<file path="src/rtl/detect_lowest_high.sv">
// -----------------------------------------------------------------------------
// detect_lowest_high
//
// Purpose:
//   Reports the index of the lowest-order set bit of a wide input word (count of
//   trailing zeros). The search is a purely combinational priority encoder; its
//   result is registered, so Dout lags Din by exactly one clock and a new word
//   can be accepted every cycle.
//
// Ports:
//   clk   in   1      single clock, all state updates on the rising edge
//   rst   in   1      synchronous, active-high reset; loads Dout with 0
//   Din   in   WIDTH  word to scan, bit 0 is the LSB
//   Dout  out  OUT_W  registered index of the lowest '1' of Din, or WIDTH when
//                     Din is all zeros
//
// Parameters:
//   WIDTH  input vector width
//   OUT_W  output index width; 2**OUT_W must exceed WIDTH so that the
//          "no bit set" code (WIDTH) is representable
// -----------------------------------------------------------------------------
module detect_lowest_high #(
  parameter int WIDTH = 128,
  parameter int OUT_W = 8
) (
  input  logic             clk,
  input  logic             rst,
  input  logic [WIDTH-1:0] Din,
  output logic [OUT_W-1:0] Dout
);

  // Code produced when no bit of Din is set.
  localparam logic [OUT_W-1:0] NONE_IDX = OUT_W'(WIDTH);

  // Priority search walking from the MSB down to the LSB, so the last match
  // written is the lowest set bit. Bits above the lowest set bit can only be
  // overwritten by it, which keeps X/Z there from reaching the result.
  function automatic logic [OUT_W-1:0] lowest_set_idx(input logic [WIDTH-1:0] d);
    logic [OUT_W-1:0] idx;
    idx = NONE_IDX;
    for (int i = WIDTH - 1; i >= 0; i--) begin
      if (d[i] == 1'b1) begin
        idx = OUT_W'(i);
      end else begin
        idx = idx;
      end
    end
    return idx;
  endfunction

  logic [OUT_W-1:0] dout_d;
  logic [OUT_W-1:0] dout_q;

  // Next-state: combinational index of the lowest set bit of the current word.
  always_comb begin
    dout_d = lowest_set_idx(Din);
  end

  // Result register; reset wins over the pending result on the same edge.
  always_ff @(posedge clk) begin
    if (rst) begin
      dout_q <= {OUT_W{1'b0}};
    end else begin
      dout_q <= dout_d;
    end
  end

  assign Dout = dout_q;

endmodule

</file>
<file path="config.mk">
export PLATFORM = asap7
export DESIGN_NAME = detect_lowest_high
export DESIGN_NICKNAME = d
export VERILOG_FILES = /design/src/rtl/detect_lowest_high.sv
export SDC_FILE = /design/constraint.sdc
export NUM_CORES = 1
export LEC_CHECK = 0
export ABC_AREA = 1
export CAP_MARGIN = 10
export CELL_PAD_IN_SITES_DETAIL_PLACEMENT = 0
export CELL_PAD_IN_SITES_GLOBAL_PLACEMENT = 2
export CORE_MARGIN = 2.5
export CORE_UTILIZATION = 34
export CORNER = WC
export DETAILED_ROUTE_END_ITERATION = 12
export DONT_BUFFER_PORTS = 1
export GPL_ROUTABILITY_DRIVEN = 0
export PLACE_DENSITY_LB_ADDON = 0.15
export RECOVER_POWER = 50
export SETUP_SLACK_MARGIN = 5.0
export SYNTH_ARGS = -nofsm -noshare
export SYNTH_HDL_FRONTEND = slang
export SYNTH_SLANG_ARGS = --single-unit
</file>
<file path="constraint.sdc">
# times in ps, capacitances in fF
create_clock -name clk -period 1720 [get_ports clk]
set_input_delay 86 -clock clk [delete_from_list [all_inputs] [get_ports clk]]
set_output_delay 86 -clock clk [all_outputs]
set_load 2 [all_outputs]
</file>
==> flow_summary.yaml, run 1 <==
grt:
  grt_pass1_vias: 3350
  grt_first_pass_wirelength_mm: 1.710
  globalRouteOverflowTotal: 0
  track_usage: 0.05786
  grt_max_degree: 6
floorplanning:
  start_util: 0.3583
  fp.dieH_um: 15.17
  die_area_um2: 230.1
  core-area_um2: 98.15
  die_x_um: 15.17
  io_pins: 138
  rows: 36
worst_setup_path:
  start_kind: "input pin"
  cpMostUsedCell: "OR3x1"
  required_ps: 1754
  end_kind: "flop"
  path_class: "in -> reg"
  slowest_stage: "OA211x2"
  cp_data_arrival_time_ps: 1349
  path_max_fanout: 4
  cpPeakStageDelay_ps: 49
clock_tree:
  clk_path_buf_depth: 2
  cts_resized: 0
  cts_hold_buf: 0
  cts.sinks: 8
  clk_pin_slew_ps: 23
  cts_max_level: 1
  cts_tree: "built"
  numCtsBuffers: 3
  root_buffer: "BUFx2"
  cts_setup_buffers: 0
cells_and_area:
  largest_register_ffs: 8
  post-route-util: 0.3812
  syn_to_final_growth_pct: 6.385
  final_cell_area_um2: 37.41
  layout-drive-gt1-share: 0.1131
  num-nets-final: 530
  diodes: 0
logic_synthesis:
  async_reset_ff_frac: 0
  netlist_area_um2: 35.17
  synth_area_per_cell_um2: 0.08881
  ys_seq_area_frac: 0.06633
  ys.flop_type: "DFFHQNx1"
  yosysUniqueCellTypes: 25
  synth_top_area_frac: 0.1459
  synth_nets: 526
  synth_top_area_cell: "AOI21x1"
  yosys_warnings: 1
  synthTopCellsByArea: "AOI21x1 15%, INVx1 13%, OAI21x1 12%"
  synth_seq_cells: 8
  syn_inst: 396
worst_hold_path:
  min_path_cells: 2
  holdCritPathClass: "in -> reg"
pwr:
  p_leak_uw: 0.3632
  clockPowerShare: 0.172
  seqPwrFrac: 0.274
  internal_power_uw: 9.382
  p_sw_uw: 6.452
  peakVddDrop_mv: 0.2406
  comb_power_share: 0.553
  power_density_mw_per_mm2: 432.9
  swShare: 0.3983
drt:
  ant_nets: 0
  vias_per_cell: 6.879
  routed_wirelength_mm: 1.135
  dr.pass1.iters: 3
  initialDrtViolationCount: 101
  drc: 0
  wl_per_cell_um: 2.415
  dr_total_vias: 3233
timing:
  slew_viol_final: 0
  slew_headroom: 0.7537
  hold_viol: 0
  tightestPinTransition_ps: 78.82
  min_period_ps: 1315
  clock.fmax_mhz: 760.4
  finalCritPeriodShare: 0.7645
  hold_slack_ps: 32.70
  report.final.setup_viol: 0
  setup_tns_ps: 0
  rsz0062_at_grt: "false"
job:
  cap_violations: 0
place:
  io_buffers: 0
  dpl_cell_area_um2: 37.19
  dp_hpwl_mm: 1.073
status:
  status: "finished, final reports clean"
[worst paths after layout]
kind | startpoint | slack (ps) | end
max | Din[123] | 405 | Dout[1]$_SDFF_PP0_
min | Din[1] | 33 | Dout[0]$_SDFF_PP0_
[critical path: cells and delay by family]
kind	cells	cell delay [ps]
AOI/OAI and AO/OA	21	676
and+or+nand+nor	18	563
buffers and inverters	1	21
[cells by family after synthesis]
group | after synthesis | synth area share
flops | 8 | 0.06633
simple gates | 163 | 0.4303
buf+inv | 115 | 0.1476
compound gates | 110 | 0.3557
[per-stage QoR]
step           setup WS (ps)  total power, uW  instances
3_3_place_gp           348.8            13.59        467
5_1_grt                324.1            17.12        470
3_5_place_dp           344.6            13.60        467
2_1_floorplan          382.9            12.79        396
6_report               405.0            16.20        470
4_1_cts                406.2            16.36        470
[power groups by stage]
stage | combinational (uW) | clock [uW] | sequential (uW)
2_1_floorplan | 8.21 | 0 | 4.59
3_3_place_gp | 9.00 | 0 | 4.59
3_5_place_dp | 9.02 | 0 | 4.59
4_1_cts | 9.04 | 2.87 | 4.44
5_1_grt | 9.63 | 3.05 | 4.44
6_report | 8.96 | 2.79 | 4.45
[routing by layer]
| layer | up-vias | global-route usage | routed length, um |
|---|---|---|---|
| M7 | - | 0 | 0 |
| M6 | 0 | 0 | 0 |
| M5 | 0 | 0.04215 | 160 |
| M4 | 81 | 0.04878 | 193 |
| M3 | 212 | 0.08620 | 386 |
| M2 | 1614 | 0.1141 | 395 |
| M1 | 1326 | - | - |
[cells in the mapped netlist, types with 2 or more instances]
| cell type | number |
|---|---|
| INVx3 | 2 |
| OA211x2 | 9 |
| NAND2x1 | 23 |
| OR3x1 | 23 |
| OR2x2 | 4 |
| OA21x2 | 8 |
| AND5x1 | 19 |
| AND2x2 | 10 |
| DFFHQNx1 | 8 |
| AND4x1 | 2 |
| NAND2x2 | 2 |
| INVx2 | 5 |
| INVx1 | 107 |
| AND3x1 | 30 |
| AOI21x1 | 44 |
| OAI21x1 | 37 |
| OR4x1 | 4 |
| NOR2x1 | 43 |
| AO21x1 | 10 |
[cell usage in the layout, fill, tap and decap left out]
cell and instances:
INVx3 2, AOI211x1 1, AND5x1 19, AOI21x1 44, AND2x2 10, NOR2x1 43
INVx1 107, AND4x1 2, AO221x1 1, OA211x2 9, INVx2 5, AND4x2 1
DFFHQNx1 8, OA21x2 8, AO21x1 10, NAND2x1 23, NOR2x2 1, OR3x1 23
AND3x1 30, NAND2x2 2, OR2x2 4, OR5x1 1, OR4x1 4, BUFx2 3
OAI21x1 37
[area by class of cell]
cell class	count	area (um^2)
fill	611	60.74
multi-input combinational	273	27.64
inverter	114	5.118
sequential	8	2.333
tap	72	2.100
clock buffer	3	0.2187
Note: power is estimated with default switching activity, not from simulation.
==> inputs of run 2 (changes only) <==
==> constraint.sdc (replaced) <==
# times in ps, capacitances in fF
create_clock -name clk -period 1320 [get_ports clk]
set_input_delay 66 -clock clk [delete_from_list [all_inputs] [get_ports clk]]
set_output_delay 66 -clock clk [all_outputs]
set_load 2 [all_outputs]
==> run 2 against run 1 <==
Net effect:
- flip-flop and latch count unchanged
- final cell count increased by 2.1%
- worst setup slack got worse by 390 ps
- critical path type unchanged
- largest power group unchanged
==> flow_summary.yaml, run 2 (synthesis gave the netlist of run 1 again) <==
status:
  status: "finished, final reports clean"
floorplanning:
  die_x_um: 15.17
  rows: 36
  io_pins: 138
  start_util: 0.3583
  core-area_um2: 98.15
  fp.dieH_um: 15.17
  die_area_um2: 230.1
timing:
  setup_ws_ps: 14.18
  finalCritPeriodShare: 0.9893
  hold_viol: 0
  clock.fmax_mhz: 765.8
  slew_viol_final: 0
  tightestPinTransition_ps: 77.58
  slew_headroom: 0.7576
  min_period_ps: 1306
  rsz0062_at_grt: "true"
  hold_slack_ps: 13.91
  report.final.setup_viol: 0
drt:
  wl_per_cell_um: 2.340
  ant_nets: 0
  dr_total_vias: 3227
  drc: 0
  routed_wirelength_mm: 1.123
  initialDrtViolationCount: 40
  vias_per_cell: 6.723
  dr.pass1.iters: 3
clock_tree:
  clk_pin_slew_ps: 23
  numCtsBuffers: 3
  cts_tree: "built"
  cts_max_level: 1
  clk_path_buf_depth: 2
  cts.sinks: 8
  cts_hold_buf: 0
  root_buffer: "BUFx2"
grt:
  globalRouteOverflowTotal: 0
  grt_max_degree: 6
  grt_first_pass_wirelength_mm: 1.651
  grt_pass1_vias: 3262
  track_usage: 0.05637
cells_and_area:
  seqCellArea_um2: 2.333
  diodes: 0
  layout-drive-gt1-share: 0.1373
  final_common_cell: "INVx1"
  largest_register_ffs: 8
  fill_cells: 586
  multi_input_area_um2: 27.64
  fin_cells: 480
  num-nets-final: 540
  final_cell_mix: "106 x INVx1, 44 x AOI21x1, 43 x NOR2x1, 37 x OAI21x1, 30 x AND3x1"
  syn_to_final_growth_pct: 9.080
worst_setup_path:
  cpPeakStageDelay_ps: 50
  cp_data_arrival_time_ps: 1338
  path_max_fanout: 3
  required_ps: 1352
  cpMostUsedCell: "OR3x1"
  slowest_stage: "OA211x2"
  start_kind: "input pin"
  path_class: "in -> reg"
  end_kind: "flop"
pwr:
  finalPower_uw: 21.39
  p_leak_uw: 0.3792
  power_density_mw_per_mm2: 557.6
  peakVddDrop_mv: 0.3077
worst_hold_path:
  min_path_cells: 2
  holdCritPathClass: "in -> reg"
  hold_end: "Dout[0]$_SDFF_PP0_"
  hold_start: "Din[1]"
job:
  cap_violations: 0
place:
  dp_hpwl_mm: 1.076
  place_inst: 476
  io_buffers: 0
  dpl_worst_slack_ps: -30.13
## run 2: layout make-up
class | instances | share of cell area
repair buffers | 10 | 0.02090
multi-input cells | 273 | 0.7206
inverters | 114 | 0.1372
well taps | 72 | 0.05473
flip-flops and latches | 8 | 0.06081
clock buffers | 3 | 0.005701
## run 2: worst max-delay path by stage
stage / from / to / slack (ps) / cells past startpoint
floorplan: Din[126] / Dout[1]$_SDFF_PP0_ / 9 / 40
global placement: Din[126] / Dout[0]$_SDFF_PP0_ / -24 / 65
detailed placement: Din[126] / Dout[0]$_SDFF_PP0_ / -30 / 65
CTS: Din[126] / Dout[1]$_SDFF_PP0_ / 34 / 40
global route: Din[126] / Dout[1]$_SDFF_PP0_ / -24 / 40
finish: Din[126] / Dout[1]$_SDFF_PP0_ / 14 / 40
## run 2: what timing repair did
action | in CTS | in global routing
endpoints found under the setup margin | 0 | 2
resized for setup | 0 | 9
setup buffers | 0 | 1
## run 2: per-stage QoR
step | area (um^2) | util | TNS, ps
floorplan | 35.18 | - | 0
global placement | 37.94 | 0.3865 | -45.65
detailed placement | 37.94 | 0.3865 | -54.85
CTS | 38.16 | 0.3887 | 0
global route | 38.36 | 0.3908 | -46.67
finish | 38.36 | 0.3908 | 0
## run 2: worst max-delay path, delay by kind of cell
| family | cells | cell delay (ps) |
|---|---|---|
| and+or+nand+nor | 18 | 575 |
| buffers and inverters | 1 | 5 |
| AOI/OAI and AO/OA | 21 | 688 |
## run 2: where the power goes
part | total (uW) | switching (uW) | internal [uW]
registers | 5.79 | 0.0205 | 5.75
clock network | 3.54 | 1.73 | 1.80
logic | 12.1 | 6.66 | 5.05
## run 2: metal layers
layer	GRT usage	wire length, um	vias up
M5	0.04250	162	2
M3	0.08295	366	222
M2	0.1114	408	1580
M1	-	-	1346
M6	0	0	0
M7	0	0	-
M4	0.04724	186	77
==> inputs of run 3 (changes only) <==
--- a/config.mk
+++ b/config.mk
@@ -18,6 +18,7 @@
 export PLACE_DENSITY_LB_ADDON = 0.15
 export RECOVER_POWER = 50
 export SETUP_SLACK_MARGIN = 5.0
+export SKIP_LAST_GASP = 1
 export SYNTH_ARGS = -nofsm -noshare
 export SYNTH_HDL_FRONTEND = slang
 export SYNTH_SLANG_ARGS = --single-unit
==> constraint.sdc (replaced) <==
# times in ps, capacitances in fF
create_clock -name clk -period 1320 [get_ports clk]
set_input_delay 264 -clock clk [delete_from_list [all_inputs] [get_ports clk]]
set_output_delay 264 -clock clk [all_outputs]
set_load 2 [all_outputs]
==> run 3 against run 2 <==
Net effect:
- the flow now finishes with violations (setup timing)
- global-route usage up 0.12 points
- worst hold slack better by 200 ps
- clock power about the same
- non-clock buffer count up 21
- final cell count up 4.4%
- routed wire length up 2.6%
- sequential share of layout area down 0.23 points
==> flow_summary.yaml, run 3 (synthesis gave the netlist of run 1 again) <==
cells_and_area:
  syn_to_final_growth_pct: 13.39
  final_cell_mix: "106 x INVx1, 44 x AOI21x1, 43 x NOR2x1, 37 x OAI21x1, 32 x BUFx2"
  num-nets-final: 561
  layout-drive-gt1-share: 0.1795
  largest_register_ffs: 8
  final_common_cell: "INVx1"
  diodes: 0
grt:
  grt_max_degree: 6
  track_usage: 0.05762
  grt_first_pass_wirelength_mm: 1.687
  grt_pass1_vias: 3468
  globalRouteOverflowTotal: 0
timing:
  rsz0062_at_grt: "true"
  min_period_ps: 1508
  finalCritPeriodShare: 1.142
  setup_ws_ps: -187.5
  report.final.setup_viol: 2
  tightestPinTransition_ps: 77.67
  setup_tns_ps: -328.8
  clock.fmax_mhz: 663.3
  slew_viol_final: 0
  hold_viol: 0
  slew_headroom: 0.7573
floorplanning:
  die_x_um: 15.17
  io_pins: 138
  die_area_um2: 230.1
  fp.dieH_um: 15.17
  start_util: 0.3583
  core-area_um2: 98.15
  rows: 36
pwr:
  power_density_mw_per_mm2: 556.7
  peakVddDrop_mv: 0.3523
  p_leak_uw: 0.4036
drt:
  routed_wirelength_mm: 1.152
  drc: 0
  dr.pass1.iters: 2
  wl_per_cell_um: 2.299
  ant_nets: 0
  dr_total_vias: 3357
  initialDrtViolationCount: 68
  vias_per_cell: 6.701
clock_tree:
  clk_path_buf_depth: 2
  cts.sinks: 8
  clk_pin_slew_ps: 22
  numCtsBuffers: 3
  cts_max_level: 1
  cts_tree: "built"
  root_buffer: "BUFx2"
worst_setup_path:
  path_max_fanout: 3
  required_ps: 1352
  slowest_stage: "OA211x2"
  end_kind: "flop"
  cpMostUsedCell: "OR3x1"
  start_kind: "input pin"
  cpPeakStageDelay_ps: 49
  cp_data_arrival_time_ps: 1540
  path_class: "in -> reg"
place:
  dp_hpwl_mm: 1.105
  dpl_worst_slack_ps: -220.2
  io_buffers: 0
job:
  cap_violations: 0
worst_hold_path:
  hold_start: "Din[1]"
  holdCritPathClass: "in -> reg"
  hold_end: "Dout[0]$_SDFF_PP0_"
  min_path_cells: 2
status:
  status: "complete, but fails checks"
  violations: "setup timing"
## run 3: repair_timing
action / 4_1_cts / 5_1_grt
pin swaps: 0 / 32
setup buffers: 0 / 1
hold buffers: 0 / 0
setup endpoints to repair: 2 / 2
endpoints found under the hold margin: 0 / 0
resized for setup: 0 / 8
## run 3: metal layers
metal  wire length [um]  global-route usage  vias to the layer above
M1                    -                   -                     1388
M2                  398              0.1107                     1645
M3                  361             0.08451                      244
M4                  213             0.04963                       80
M5                  179             0.04616                        0
M6                    0                   0                        0
M7                    0                   0                        -
## run 3: worst max-delay path, delay by kind of cell
family          cells  cell delay (ps)
compound gates     21              690
buf+inv             1                5
simple gates       18              577
## run 3: power by group
part	internal [uW]	switching (uW)	leakage, uW
Combinational	5.63	6.86	0.380
Sequential	5.75	0.0205	0.0205
Clock	1.80	1.73	0.00283
Total	13.2	8.61	0.404
## run 3: cell type report
cell class                 instances  area [um^2]
clock buffer                       3       0.2187
timing repair buffer              31        2.289
sequential                         8        2.333
multi-input combinational        273        27.64
fill                             643        58.28
inverter                         114        5.293
tap                               72        2.100
## run 3: worst max-delay path by stage
stage              from            endpoint  slack [ps]  cells after the start
2_1_floorplan  Din[122]  Dout[1]$_SDFF_PP0_        -185                     40
5_1_grt        Din[126]  Dout[1]$_SDFF_PP0_        -234                     40
3_3_place_gp   Din[126]  Dout[1]$_SDFF_PP0_        -214                     40
4_1_cts        Din[126]  Dout[1]$_SDFF_PP0_        -161                     40
6_report       Din[126]  Dout[1]$_SDFF_PP0_        -188                     40
3_5_place_dp   Din[126]  Dout[1]$_SDFF_PP0_        -220                     40
## run 3: metrics by stage
| stage | total power, uW | hold WS [ps] | area, um^2 | std cells | utilization |
|---|---|---|---|---|---|
| after floorplan | 16.57 | 270.7 | 35.20 | 396 | - |
| after global placement | 18.81 | 271.8 | 39.44 | 497 | 0.4018 |
| after detailed placement | 18.84 | 272.1 | 39.44 | 497 | 0.4018 |
| after CTS | 22.33 | 210.0 | 39.66 | 500 | 0.4040 |
| after global routing | 23.43 | 207.8 | 39.88 | 501 | 0.4063 |
| final | 22.20 | 210.9 | 39.88 | 501 | 0.4063 |
